This run uses the IHP SG13G2 PDK with a modified .lib file. The gates' delay, capacitance and power values were changed, so the results differ from those of the original IHP SG13G2. The other PDK files (.lef, .gds, wire RC) are unchanged.

## src/rtl/imem_pkg.sv

```systemverilog
// Shared types and helpers for the instruction-memory loader.
// Latency: n/a (declarations only).
// Backpressure: n/a.
package imem_pkg;

    localparam int BYTES_PER_WORD = 4;

    // Loader session states.
    typedef enum logic [1:0] {
        ST_IDLE      = 2'd0,
        ST_WAIT_WORD = 2'd1,
        ST_WRITE     = 2'd2,
        ST_DONE      = 2'd3
    } ld_state_e;

    // Big-endian lane select: lane 0 is the most significant byte, matching fetch order.
    function automatic logic [7:0] byte_lane(input logic [31:0] word, input logic [1:0] idx);
        logic [7:0] lane;
        case (idx)
            2'd0:    lane = word[31:24];
            2'd1:    lane = word[23:16];
            2'd2:    lane = word[15:8];
            default: lane = word[7:0];
        endcase
        return lane;
    endfunction

endpackage

```

## src/rtl/imem_word_serializer.sv

```systemverilog
// Holds one program word and walks its bytes MSB-first, flagging the final lane.
// Latency: load takes effect on the next edge; one lane per advance.
// Backpressure: none; the owning FSM decides when to load and advance.
module imem_word_serializer
    import imem_pkg::*;
(
    input  logic        clk_i,
    input  logic        rst_ni,
    input  logic        load_i,
    input  logic [31:0] word_i,
    input  logic        last_i,
    input  logic        advance_i,
    output logic [1:0]  cnt_o,
    output logic [1:0]  next_idx_o,
    output logic [7:0]  next_lane_o,
    output logic        last_byte_o,
    output logic        word_last_o
);

    logic [31:0] word_q;
    logic [1:0]  cnt_q;
    logic        last_q;

    // Word, session-last flag and byte counter; a load restarts the count at lane 0.
    always_ff @(posedge clk_i or negedge rst_ni) begin
        if (!rst_ni) begin
            word_q <= '0;
            cnt_q  <= '0;
            last_q <= 1'b0;
        end else if (load_i) begin
            word_q <= word_i;
            cnt_q  <= '0;
            last_q <= last_i;
        end else if (advance_i) begin
            cnt_q  <= cnt_q + 2'd1;
        end
    end

    // The owner registers its byte bus one cycle ahead, so it needs the lane after the current one.
    always_comb begin
        next_idx_o  = cnt_q + 2'd1;
        next_lane_o = byte_lane(word_q, next_idx_o);
    end

    assign cnt_o       = cnt_q;
    assign last_byte_o = (cnt_q == 2'(BYTES_PER_WORD - 1));
    assign word_last_o = last_q;

endmodule

```

## src/rtl/imem_loader.sv

```systemverilog
// Streams 32-bit program words into a byte-wide instruction memory, big-endian, one byte per cycle.
// Latency: first byte write 1 cycle after the word handshake; 5 cycles per word.
// Backpressure: word_ready_o only in WAIT_WORD; optional checksum under IMEM_LOADER_CHECKSUM_EN.
module imem_loader
    import imem_pkg::*;
#(
    parameter int DEPTH_BYTES = 32,
    parameter int ADDR_W      = 5
) (
    input  logic              clk_i,
    input  logic              rst_ni,
    input  logic              start_i,
    input  logic [ADDR_W-1:0] base_addr_i,
    input  logic [31:0]       word_data_i,
    input  logic              word_valid_i,
    input  logic              word_last_i,
    output logic              word_ready_o,
    output logic              mem_we_o,
    output logic [ADDR_W-1:0] mem_addr_o,
    output logic [7:0]        mem_wdata_o,
    output logic              busy_o,
    output logic              done_o,
    output logic              err_overflow_o,
    output logic [31:0]       checksum_o
);

    // The pointer carries one extra bit so an exact fill can reach DEPTH_BYTES without wrapping.
    localparam int PTR_W = ADDR_W + 1;
    localparam int CMP_W = ADDR_W + 2;

    ld_state_e         state_q, state_d;
    logic [PTR_W-1:0]  ptr_q, ptr_d;
    logic              err_q, err_d;
    logic              mem_we_q, mem_we_d;
    logic [ADDR_W-1:0] mem_addr_q, mem_addr_d;
    logic [7:0]        mem_wdata_q, mem_wdata_d;

    logic              ser_load;
    logic              ser_adv;
    logic [1:0]        ser_cnt;
    logic [1:0]        ser_next_idx;
    logic [7:0]        ser_next_lane;
    logic              ser_last_byte;
    logic              ser_word_last;
    logic              cs_clr;
    logic              cs_add;
    logic              word_overflows;
    logic [1:0]        unused_base_lsbs;
    logic [1:0]        unused_ser_cnt;

    assign unused_base_lsbs = base_addr_i[1:0];
    assign unused_ser_cnt   = ser_cnt;

    imem_word_serializer u_ser (
        .clk_i       (clk_i),
        .rst_ni      (rst_ni),
        .load_i      (ser_load),
        .word_i      (word_data_i),
        .last_i      (word_last_i),
        .advance_i   (ser_adv),
        .cnt_o       (ser_cnt),
        .next_idx_o  (ser_next_idx),
        .next_lane_o (ser_next_lane),
        .last_byte_o (ser_last_byte),
        .word_last_o (ser_word_last)
    );

    // A word is refused when its last byte would land at or beyond DEPTH_BYTES.
    assign word_overflows = ({1'b0, ptr_q} + CMP_W'(BYTES_PER_WORD)) > CMP_W'(DEPTH_BYTES);

    // State register; reset abandons any session without a done pulse.
    always_ff @(posedge clk_i or negedge rst_ni) begin
        if (!rst_ni) begin
            state_q <= ST_IDLE;
        end else begin
            state_q <= state_d;
        end
    end

    // Next-state logic plus the next values of the registered memory port.
    always_comb begin
        state_d     = state_q;
        ptr_d       = ptr_q;
        err_d       = err_q;
        mem_we_d    = 1'b0;
        mem_addr_d  = '0;
        mem_wdata_d = '0;
        ser_load    = 1'b0;
        ser_adv     = 1'b0;
        cs_clr      = 1'b0;
        cs_add      = 1'b0;
        case (state_q)
            ST_IDLE: begin
                if (start_i) begin
                    state_d = ST_WAIT_WORD;
                    ptr_d   = {1'b0, base_addr_i[ADDR_W-1:2], 2'b00};
                    err_d   = 1'b0;
                    cs_clr  = 1'b1;
                end
            end
            ST_WAIT_WORD: begin
                if (word_valid_i) begin
                    cs_add = 1'b1;
                    if (word_overflows) begin
                        err_d   = 1'b1;
                        state_d = ST_DONE;
                    end else begin
                        ser_load    = 1'b1;
                        state_d     = ST_WRITE;
                        mem_we_d    = 1'b1;
                        mem_addr_d  = ptr_q[ADDR_W-1:0];
                        mem_wdata_d = byte_lane(word_data_i, 2'd0);
                    end
                end
            end
            ST_WRITE: begin
                ser_adv = 1'b1;
                if (ser_last_byte) begin
                    ptr_d   = ptr_q + PTR_W'(BYTES_PER_WORD);
                    state_d = ser_word_last ? ST_DONE : ST_WAIT_WORD;
                end else begin
                    mem_we_d    = 1'b1;
                    mem_addr_d  = ptr_q[ADDR_W-1:0] + ADDR_W'(ser_next_idx);
                    mem_wdata_d = ser_next_lane;
                end
            end
            default: begin
                state_d = ST_IDLE;
            end
        endcase
    end

    // Session pointer, sticky overflow flag and the registered byte write port.
    always_ff @(posedge clk_i or negedge rst_ni) begin
        if (!rst_ni) begin
            ptr_q       <= '0;
            err_q       <= 1'b0;
            mem_we_q    <= 1'b0;
            mem_addr_q  <= '0;
            mem_wdata_q <= '0;
        end else begin
            ptr_q       <= ptr_d;
            err_q       <= err_d;
            mem_we_q    <= mem_we_d;
            mem_addr_q  <= mem_addr_d;
            mem_wdata_q <= mem_wdata_d;
        end
    end

`ifdef IMEM_LOADER_CHECKSUM_EN
    logic [31:0] checksum_q;

    // Running sum of every accepted word, including one refused for overflow.
    always_ff @(posedge clk_i or negedge rst_ni) begin
        if (!rst_ni) begin
            checksum_q <= '0;
        end else if (cs_clr) begin
            checksum_q <= '0;
        end else if (cs_add) begin
            checksum_q <= checksum_q + word_data_i;
        end
    end

    assign checksum_o = checksum_q;
`else
    logic unused_cs;

    assign unused_cs  = cs_clr ^ cs_add;
    assign checksum_o = '0;
`endif

    assign word_ready_o   = (state_q == ST_WAIT_WORD);
    assign busy_o         = (state_q != ST_IDLE);
    assign done_o         = (state_q == ST_DONE);
    assign err_overflow_o = err_q;
    assign mem_we_o       = mem_we_q;
    assign mem_addr_o     = mem_addr_q;
    assign mem_wdata_o    = mem_wdata_q;

endmodule
```

## config.mk

```make
export PLATFORM = ihp-sg13g2
export DESIGN_NAME = imem_loader
export DESIGN_NICKNAME = d
export VERILOG_FILES = /design/src/rtl/imem_pkg.sv /design/src/rtl/imem_word_serializer.sv /design/src/rtl/imem_loader.sv
export SDC_FILE = /design/constraint.sdc
export NUM_CORES = 1
export LEC_CHECK = 0
export BUFFER_PORTS_ARGS = -buffer_cell sg13g2_buf_2
export CAP_MARGIN = 20
export CORE_ASPECT_RATIO = 0.7
export CORE_UTILIZATION = 45
export CTS_CLUSTER_DIAMETER = 80
export DETAILED_ROUTE_END_ITERATION = 6
export LIB_FILES = /design/modified/sg13g2_stdcell_typ_1p20V_25C.lib
export PLACE_DENSITY = 0.7
export SYNTH_ARGS = -nofsm -noshare
export SYNTH_HDL_FRONTEND = slang
export SYNTH_SLANG_ARGS = --single-unit
```

## constraint.sdc

```tcl
create_clock -name clk_i -period 1.64 [get_ports clk_i]
set_input_delay 0.082 -clock clk_i [delete_from_list [all_inputs] [get_ports clk_i]]
set_output_delay 0.082 -clock clk_i [all_outputs]
set_load 0.05 [all_outputs]
```

## ihp-sg13g2_excerpts/config.mk

```make
# Excerpt of ihp-sg13g2/config.mk
# The design's config.mk overrides what is set with ?=.
export DONT_USE_CELLS += \
sg13g2_lgcp_1 \
sg13g2_sighold \
sg13g2_slgcp_1 \
sg13g2_dfrbp_2
export IO_PLACER_V ?= Metal2
export IO_PLACER_H ?= Metal3
export MIN_ROUTING_LAYER    ?= Metal2
export MAX_ROUTING_LAYER    ?= Metal5
```

## ihp-sg13g2_excerpts/tech.lef

```lef
# Excerpt of ihp-sg13g2/lef/sg13g2_tech.lef
LAYER Metal1
  TYPE ROUTING ;
  DIRECTION HORIZONTAL ;
  PITCH 0.42 ;
  WIDTH 0.16 ;
END Metal1
LAYER Metal2
  TYPE ROUTING ;
  DIRECTION VERTICAL ;
  PITCH 0.48 ;
  WIDTH 0.20 ;
END Metal2
LAYER Metal3
  TYPE ROUTING ;
  DIRECTION HORIZONTAL ;
  PITCH 0.42 ;
  WIDTH 0.20 ;
END Metal3
LAYER Metal4
  TYPE ROUTING ;
  DIRECTION VERTICAL ;
  PITCH 0.48 ;
  WIDTH 0.20 ;
END Metal4
LAYER Metal5
  TYPE ROUTING ;
  DIRECTION HORIZONTAL ;
  PITCH 0.42 ;
  WIDTH 0.20 ;
END Metal5
# Excerpt of ihp-sg13g2/lef/sg13g2_stdcell.lef
SITE CoreSite
  CLASS CORE ;
  SIZE 0.48 BY 3.78 ;
END CoreSite
```

## ihp-sg13g2_excerpts/setRC.tcl

```tcl
# Excerpt of ihp-sg13g2/setRC.tcl
# kohm/um and pF/um, for estimates until the routed wires are extracted.
set_layer_rc -layer Metal2 -resistance 2.53519E-03 -capacitance 1.69121E-04
set_layer_rc -layer Metal3 -resistance 1.54329E-03 -capacitance 1.82832E-04
set_layer_rc -layer Metal4 -resistance 6.31424E-04 -capacitance 1.66454E-04
set_layer_rc -layer Metal5 -resistance 6.84051E-04 -capacitance 8.57431E-05
set_wire_rc -signal -resistance 2.07259E-03 -capacitance 1.73072E-04
set_wire_rc -clock -resistance 2.48603E-03 -capacitance 1.44812E-04
```

## ihp-sg13g2_excerpts/modified/cells.lib

```liberty
/* Modified .lib (not the original IHP SG13G2 values) */
/* An excerpt, not the whole library; the values are the modified ones that the flow read. It holds,
   for a selection of cell families, the type with the most instances after synthesis. Some cells of
   the worst setup path after synthesis are included. Delay tables are given for some arcs of that
   path, cut to the rows and columns near its slews and loads. Where several tables fit an arc's
   edges, the slowest sets its delay; tables that set no delay on this path are left out. The other
   tables are samples, cut to their first index points. Other cells, attributes and tables are
   omitted. */
/* /design/modified/sg13g2_stdcell_typ_1p20V_25C.lib (modified) */
library (sg13g2_stdcell_typ_1p20V_25C) {
  delay_model : table_lookup;
  capacitive_load_unit (1,pf);
  leakage_power_unit : "1pW";
  time_unit : "1ns";
  voltage_unit : "1V";
  input_threshold_pct_fall : 50;
  input_threshold_pct_rise : 50;
  nom_voltage : 1.2;
  output_threshold_pct_fall : 50;
  output_threshold_pct_rise : 50;
  slew_lower_threshold_pct_fall : 20;
  slew_lower_threshold_pct_rise : 20;
  slew_upper_threshold_pct_fall : 80;
  slew_upper_threshold_pct_rise : 80;
  power_lut_template (POWER_7x7ds1) {
    variable_1 : input_transition_time;
    variable_2 : total_output_net_capacitance;
  }
  lu_table_template (TIMING_DELAY_7x7ds1) {
    variable_1 : input_net_transition;
    variable_2 : total_output_net_capacitance;
  }
  power_lut_template (passive_POWER_7x1ds1) {
    variable_1 : input_transition_time;
  }
  cell (sg13g2_a21oi_1) {
    area : 9.072;
    cell_leakage_power : 185.453;
    pin (Y) {
      direction : "output";
      function : "!((A1*A2)+B1)";
      timing () {
        related_pin : "A1";
        timing_sense : negative_unate;
        timing_type : combinational;
        cell_rise (TIMING_DELAY_7x7ds1) {
          index_1 ("0.0186, 0.0966");
          index_2 ("0.001, 0.0234, 0.039");
          values ( \
            "0.0417501, 0.159046, 0.239175", \
            "0.0646565, 0.187934, 0.268441" \
          );
        }
      }
    }
    pin (A1) {
      direction : "input";
      capacitance : 0.00316462;
    }
    pin (A2) {
      direction : "input";
      capacitance : 0.00320196;
    }
    pin (B1) {
      direction : "input";
      capacitance : 0.0030222;
    }
  }
  cell (sg13g2_and2_1) {
    area : 9.072;
    cell_leakage_power : 207.791;
    pin (X) {
      direction : "output";
      function : "(A*B)";
      timing () {
        related_pin : "A";
        timing_sense : positive_unate;
        timing_type : combinational;
        cell_rise (TIMING_DELAY_7x7ds1) {
          index_1 ("0.0186, 0.0966");
          index_2 ("0.001, 0.0234, 0.039");
          values ( \
            "0.0550269, 0.112118, 0.148392", \
            "0.0817444, 0.139643, 0.175854" \
          );
        }
      }
    }
    pin (A) {
      direction : "input";
      capacitance : 0.00350873;
    }
    pin (B) {
      direction : "input";
      capacitance : 0.00349985;
    }
  }
  cell (sg13g2_buf_1) {
    area : 7.2576;
    cell_leakage_power : 231.666;
    pin (X) {
      direction : "output";
      function : "A";
      timing () {
        related_pin : "A";
        timing_sense : positive_unate;
        timing_type : combinational;
        cell_rise (TIMING_DELAY_7x7ds1) {
          index_1 ("0.0186, 0.0966, 0.174");
          index_2 ("0.039, 0.0648, 0.108, 0.18");
          values ( \
            "0.201792, 0.29314, 0.445731, 0.700047", \
            "0.244951, 0.336156, 0.48898, 0.743174", \
            "0.272216, 0.363574, 0.516194, 0.770772" \
          );
        }
      }
      internal_power () {
        related_pin : "A";
        rise_power (POWER_7x7ds1) {
          index_1 ("0.0186, 0.0966");
          index_2 ("0.001, 0.0234");
          values ( \
            "0.00782876, 0.00839046", \
            "0.00745698, 0.00791738" \
          );
        }
      }
    }
    pin (A) {
      direction : "input";
      capacitance : 0.00310084;
    }
  }
  cell (sg13g2_dfrbpq_1) {
    area : 48.9888;
    cell_leakage_power : 1021.03;
    pin (Q) {
      direction : "output";
      function : "IQ";
      timing () {
        related_pin : "CLK";
        timing_sense : non_unate;
        timing_type : rising_edge;
        cell_fall (TIMING_DELAY_7x7ds1) {
          index_1 ("0.0186, 0.0966");
          index_2 ("0.001, 0.0234, 0.039");
          values ( \
            "0.134228, 0.181933, 0.212046", \
            "0.166948, 0.214762, 0.244995" \
          );
        }
      }
    }
    pin (CLK) {
      direction : "input";
      capacitance : 0.00301895;
      internal_power () {
        rise_power (passive_POWER_7x1ds1) {
          index_1 ("0.0186, 0.0966, 0.174");
          values ( \
            "0.00916884, 0.00884821, 0.00887013" \
          );
        }
      }
    }
    pin (D) {
      direction : "input";
      capacitance : 0.00154739;
    }
    pin (RESET_B) {
      direction : "input";
      capacitance : 0.00554446;
    }
    ff (IQ,IQN) {
      clear : "RESET_B'";
      clocked_on : "CLK";
      next_state : "D";
    }
  }
  cell (sg13g2_inv_1) {
    area : 5.4432;
    cell_leakage_power : 115.926;
    pin (Y) {
      direction : "output";
      function : "!(A)";
      timing () {
        related_pin : "A";
        timing_sense : negative_unate;
        timing_type : combinational;
        cell_rise (TIMING_DELAY_7x7ds1) {
          index_1 ("0.0186, 0.0966, 0.174");
          index_2 ("0.001, 0.0234");
          values ( \
            "0.0224155, 0.0925376", \
            "0.0434184, 0.138843", \
            "0.0539106, 0.175523" \
          );
        }
      }
    }
    pin (A) {
      direction : "input";
      capacitance : 0.00395708;
    }
  }
  cell (sg13g2_mux2_1) {
    area : 18.144;
    cell_leakage_power : 455.727;
    pin (X) {
      direction : "output";
      function : "(!S*A0)+(S*A1)";
      timing () {
        related_pin : "A0";
        timing_sense : positive_unate;
        timing_type : combinational;
        cell_rise (TIMING_DELAY_7x7ds1) {
          index_1 ("0.0186, 0.0966");
          index_2 ("0.001, 0.0234, 0.039");
          values ( \
            "0.0847611, 0.160528, 0.208152", \
            "0.122863, 0.198986, 0.246714" \
          );
        }
      }
      internal_power () {
        related_pin : "S";
        rise_power (POWER_7x7ds1) {
          index_1 ("0.0186, 0.0966");
          index_2 ("0.001, 0.0234");
          values ( \
            "0.00934907, 0.00974109", \
            "0.00925499, 0.00962713" \
          );
        }
      }
    }
    pin (A0) {
      direction : "input";
      capacitance : 0.00266933;
    }
    pin (A1) {
      direction : "input";
      capacitance : 0.00276923;
    }
    pin (S) {
      direction : "input";
      capacitance : 0.0048483;
    }
  }
  cell (sg13g2_nand3_1) {
    area : 9.072;
    cell_leakage_power : 179.601;
    pin (Y) {
      direction : "output";
      function : "!(A*B*C)";
      timing () {
        related_pin : "C";
        timing_sense : negative_unate;
        timing_type : combinational;
        cell_fall (TIMING_DELAY_7x7ds1) {
          index_1 ("0.3294, 0.6408, 1.263");
          index_2 ("0.001, 0.0234, 0.039");
          values ( \
            "0.103529, 0.24816, 0.332254", \
            "0.129132, 0.311111, 0.40524", \
            "0.160538, 0.407988, 0.52191" \
          );
        }
      }
    }
    pin (A) {
      direction : "input";
      capacitance : 0.00385889;
    }
    pin (B) {
      direction : "input";
      capacitance : 0.00403272;
    }
    pin (C) {
      direction : "input";
      capacitance : 0.00399209;
    }
  }
  cell (sg13g2_nor2b_1) {
    area : 9.072;
    cell_leakage_power : 145.889;
    pin (Y) {
      direction : "output";
      function : "!(A+!B_N)";
    }
    pin (A) {
      direction : "input";
      capacitance : 0.00388823;
    }
    pin (B_N) {
      direction : "input";
      capacitance : 0.00301369;
    }
  }
  cell (sg13g2_nor2b_2) {
    area : 12.7008;
    pin (Y) {
      direction : "output";
      function : "!(A+!B_N)";
      timing () {
        related_pin : "A";
        timing_sense : negative_unate;
        timing_type : combinational;
        cell_rise (TIMING_DELAY_7x7ds1) {
          index_1 ("0.0966, 0.174");
          index_2 ("0.001, 0.0468");
          values ( \
            "0.0507922, 0.200221", \
            "0.0610862, 0.233464" \
          );
        }
      }
    }
    pin (A) {
      direction : "input";
      capacitance : 0.00754329;
    }
    pin (B_N) {
      direction : "input";
      capacitance : 0.00356503;
    }
  }
  cell (sg13g2_o21ai_1) {
    area : 9.072;
    cell_leakage_power : 262.145;
    pin (Y) {
      direction : "output";
      function : "!((A1+A2)*B1)";
      timing () {
        related_pin : "B1";
        timing_sense : negative_unate;
        timing_type : combinational;
        when : "(!A1 * A2)";
        cell_rise (TIMING_DELAY_7x7ds1) {
          index_1 ("0.0186, 0.0966");
          index_2 ("0.001, 0.0234");
          values ( \
            "0.0225417, 0.0893222", \
            "0.0429931, 0.12664" \
          );
        }
      }
    }
    pin (A1) {
      direction : "input";
      capacitance : 0.00431558;
    }
    pin (A2) {
      direction : "input";
      capacitance : 0.00427597;
    }
    pin (B1) {
      direction : "input";
      capacitance : 0.00410833;
    }
  }
  cell (sg13g2_tielo) {
    area : 7.2576;
    cell_leakage_power : 81.5657;
    pin (L_LO) {
      direction : "output";
      function : "0";
    }
  }
  cell (sg13g2_xnor2_1) {
    area : 14.5152;
    cell_leakage_power : 241.511;
    pin (Y) {
      direction : "output";
      function : "!(A^B)";
      timing () {
        related_pin : "A";
        timing_sense : non_unate;
        timing_type : combinational;
        cell_rise (TIMING_DELAY_7x7ds1) {
          index_1 ("0.0186, 0.0966");
          index_2 ("0.001, 0.0234, 0.039");
          values ( \
            "0.0533082, 0.182687, 0.27082", \
            "0.080299, 0.214211, 0.302701" \
          );
        }
      }
    }
    pin (A) {
      direction : "input";
      capacitance : 0.00635262;
    }
    pin (B) {
      direction : "input";
      capacitance : 0.00574979;
    }
  }
}
```

Results with the modified .lib:
# Cells and area after synthesis, for the excerpt's cell types
# synth_cells_by_type
lib_cell	n	area_um2
dfrbpq_1	48	2351.5
buf_1	35	254.0
mux2_1	34	616.9
o21ai_1	20	181.4
nor2b_1	15	136.1
nand3_1	10	90.7
a21oi_1	6	54.4
inv_1	6	32.7
and2_1	3	27.2
nor2b_2	2	25.4
xnor2_1	1	14.5
tielo	1	7.3
other types (12)	40	424.5
total	221	4216.6

# Worst setup path after synthesis, arc by arc
# No wires, ideal clock.
# synth_path_start
kind	flip-flop to flip-flop
launch_clock_arrival_ns	0.0000
# synth_arcs
lib_cell	arc	edges	in_slew_ns	fanout	load_cap_pF	arc_delay_ns	out_arrival_ns
dfrbpq_1	CLK to Q	rise to fall	0.0000	10	0.0388	0.2038	0.2038
nor2b_2	A to Y	fall to rise	0.1083	4	0.0142	0.0963	0.3001
buf_1	A to X	rise to rise	0.0883	10	0.0874	0.4117	0.7118
nand3_1	C to Y	rise to fall	0.4600	1	0.0040	0.1357	0.8475
o21ai_1	B1 to Y	fall to rise	0.0842	1	0.0015	0.0417	0.8892
# synth_path_end
arrival_ns	0.8892
required_time_ns	1.5309
setup_slack_ns	0.6418

Results with the modified .lib:
==> impl_metrics.ini <==
[pwr]
p_leak_uw = 0.419
irDropWorstVdd_v = 0.00744
powerDensity_nw_per_um2 = 794
total_power_uw = 4370

[critical_path]
critical_path.top_delay_family = buffers and inverters
startpoint = state_q[0]
critPathRequiredTime_ns = 1.56
cpPeakStageDelay_ns = 0.29
cp_slowest_cell = buf_1
worst_r2r_path_depth = 4
worstSetupStartpointType = flip-flop
r2r_slack_ns = 0.31
cp.arrival_ns = 1.35
crit_type = reg2out
endpoint_kind = primary output
crit_buf_inv = 2
cp_cell_sequence = nor2b_2 > buf_1 > buf_2
reg2reg_to = u_ser.word_q[15]
critPathMaxFanout = 7
r2r-start = state_q[0]

[synthesis]
ys_seq_area_share_pct = 55.8
ys_ff_latch = 48
synth_top_area_cell = dfrbpq_1
syn_avg_cell_area_um2 = 19.1
synth-xor-area-share_pct = 0.344
yosys-top-cells-area = dfrbpq_1 56%, mux2_1 15%, buf_1 6.0%, o21ai_1 4.3%, nor2b_1 3.2%
synth_cell_types = 24
synth.mux.area_fraction_pct = 14.6
synth_top_area_share_pct = 55.8
synth_comb_area_leader = multiplexers
synth-simple-area-share_pct = 12.6
synthCells = 221
synth_compound_area_share_pct = 6.88
netlist_area_um2 = 4220
ys_warn_count = 1

[finish]
num_antenna_cells = 0
final_cell_mix = 58 x buf_2, 48 x dfrbpq_1, 37 x dlygate4sd3_1
area_growth_pct = 30.6
postLayoutCellArea_um2 = 5500
register_area_um2 = 2350
final_cells = 337
layout-drive-gt1-share_pct = 20.8
layout_commonest_cell = buf_2
fillCellCount = 465
multiInputGateArea_um2 = 1450
nets = 381

[floorplan]
ios = 92
dieArea_um2 = 17500
taps = 0
coreArea_um2 = 9140
die_y_um = 116
die_x_um = 151
initial_core_util_pct = 46.1
rows = 21

[min_path]
min_from = start_i
worstHoldPathType = in2reg
hold_depth = 3
hold_end = ptr_q[4]

[timing]
finClkSkew_ns = 0.00503
setup_tns_ns = 0
slew_viol_final = 0
finalHoldViolCount = 0
worst_pin_slew_ns = 0.283
rsz0062_at_grt = no
drv_fanout = 0
relSlewSlack_pct = 88.7
finalCriticalPeriod_ns = 1.43
setup_violations = 0
max_clock_freq_ghz = 0.700
period_share_pct = 87.1

[global_route]
grt_max_degree = 9
first_global_vias = 1866
grt_pass1_wl_um = 12200
grtUsageTotal_pct = 6.20
overflow = 0
antenna_found_initial = 0

[place]
place_area_um2 = 4770
place_hpwl_um = 5970
gp_congestion = 0.519
portBuffers = 57
numPlacedInstances = 291

[clock_network]
cts_buffers = 9
cts_root_buf = buf_4
cts_resized = 0
cts_max_path_buffers = 2
post-cts-setup-buffer-count = 0
clkSinkCount = 48
cts_tree = done
clkTransAtPathRegs_ns = 0.06
clkLatencyLatePin_ns = 0.33
htree_levels = 3

[route]
postRouteAntennaNets = 0
wl_per_cell_um = 23.1
metal2_length_um = 4340
drt_pre_antenna_iters = 4
drt_iter0_markers = 69
num_vias = 1708
metal3_length_um = 3400
dr_wl_metal4_um = 58
via_per_inst = 5.07
drt-total-wl_um = 7800
drc = 0

[status]
status = completed

[job]
cap_violations = 0
==> Yosys cell counts, drive strengths merged <==
master	n
nor2	12
nand2b	5
mux2	34
and2	3
inv	6
a22oi	1
a21oi	6
tielo	1
buf	42
nor2b	17
nor3	2
nand2	5
dfrbpq	48
a221oi	3
and4	1
and3	2
nand3	10
nand3b	2
o21ai	20
xnor2	1
==> layer usage <==
| metal | GRT usage [%] | part of all wire (%) |
|---|---|---|
| Metal2 | 15.2 | 56 |
| Metal3 | 10.0 | 44 |
| Metal4 | 0 | 0.74 |
| Metal5 | 0 | 0 |
==> where the power goes <==
group / switching, uW / total, uW / internal, uW
combinational: 929 / 1730 / 802
sequential: 189 / 2110 / 1920
clock: 254 / 529 / 275
total: 1370 / 4370 / 3000
==> worst max path at each step <==
stage | cells after the start | slack, ns | to
2_1_floorplan | 4 | 0.64 | mem_wdata_o[0]
3_3_place_gp | 4 | 0.33 | u_ser.word_q[20]
3_5_place_dp | 4 | 0.32 | u_ser.word_q[22]
4_1_cts | 3 | 0.20 | word_ready_o
5_1_grt | 3 | 0.09 | word_ready_o
6_report | 3 | 0.21 | word_ready_o
==> metrics by stage <==
step / hold slack (ns) / worst slack [ns] / utilization [%]
after floorplan: 0.164 / 0.642 / -
after global placement: 0.254 / 0.326 / 52.2
after detailed placement: 0.257 / 0.315 / 52.2
after CTS: 0.00416 / 0.197 / 60.2
after global routing: 0.00838 / 0.0909 / 60.2
final: 0.0198 / 0.212 / 60.2
==> area by class of cell <==
class | count | share of cell area, %
sequential | 48 | 42.7
timing repair buffer | 118 | 23.7
tie | 32 | 4.22
inverter | 6 | 0.593
multi-input combinational | 124 | 26.4
clock buffer | 9 | 2.37
==> sequential cells by signal, summed over array words and instances, names as in the netlist <==
signal / cells
err_overflow_o: 1
mem_addr_o: 5
mem_wdata_o: 8
mem_we_o: 1
ptr_q: 4
state_q: 2
u_ser.cnt_o: 2
u_ser.word_last_o: 1
u_ser.word_q: 24
==> logic make-up (layout without fill, tap and decap cells) <==
group	Yosys count	after routing
XOR/XNOR	1	1
buffers and inverters	48	133
multiplexers	34	34
other	1	32
AND/OR/NAND/NOR	59	59
flip-flops	48	48
AO/OA/AOI/OAI	30	30
==> tightest hold or removal path: cells and delay by family <==
family	cells	cell delay (ns)
AOI/OAI and AO/OA	2	0.13
buffers and inverters	1	0.11
==> what timing repair did <==
action                                  4_1_cts  5_1_grt
hold endpoints to repair                     38        0
endpoints found under the setup margin        0        0
hold buffers                                 37        0
Note: power is estimated with default switching activity, not from simulation.
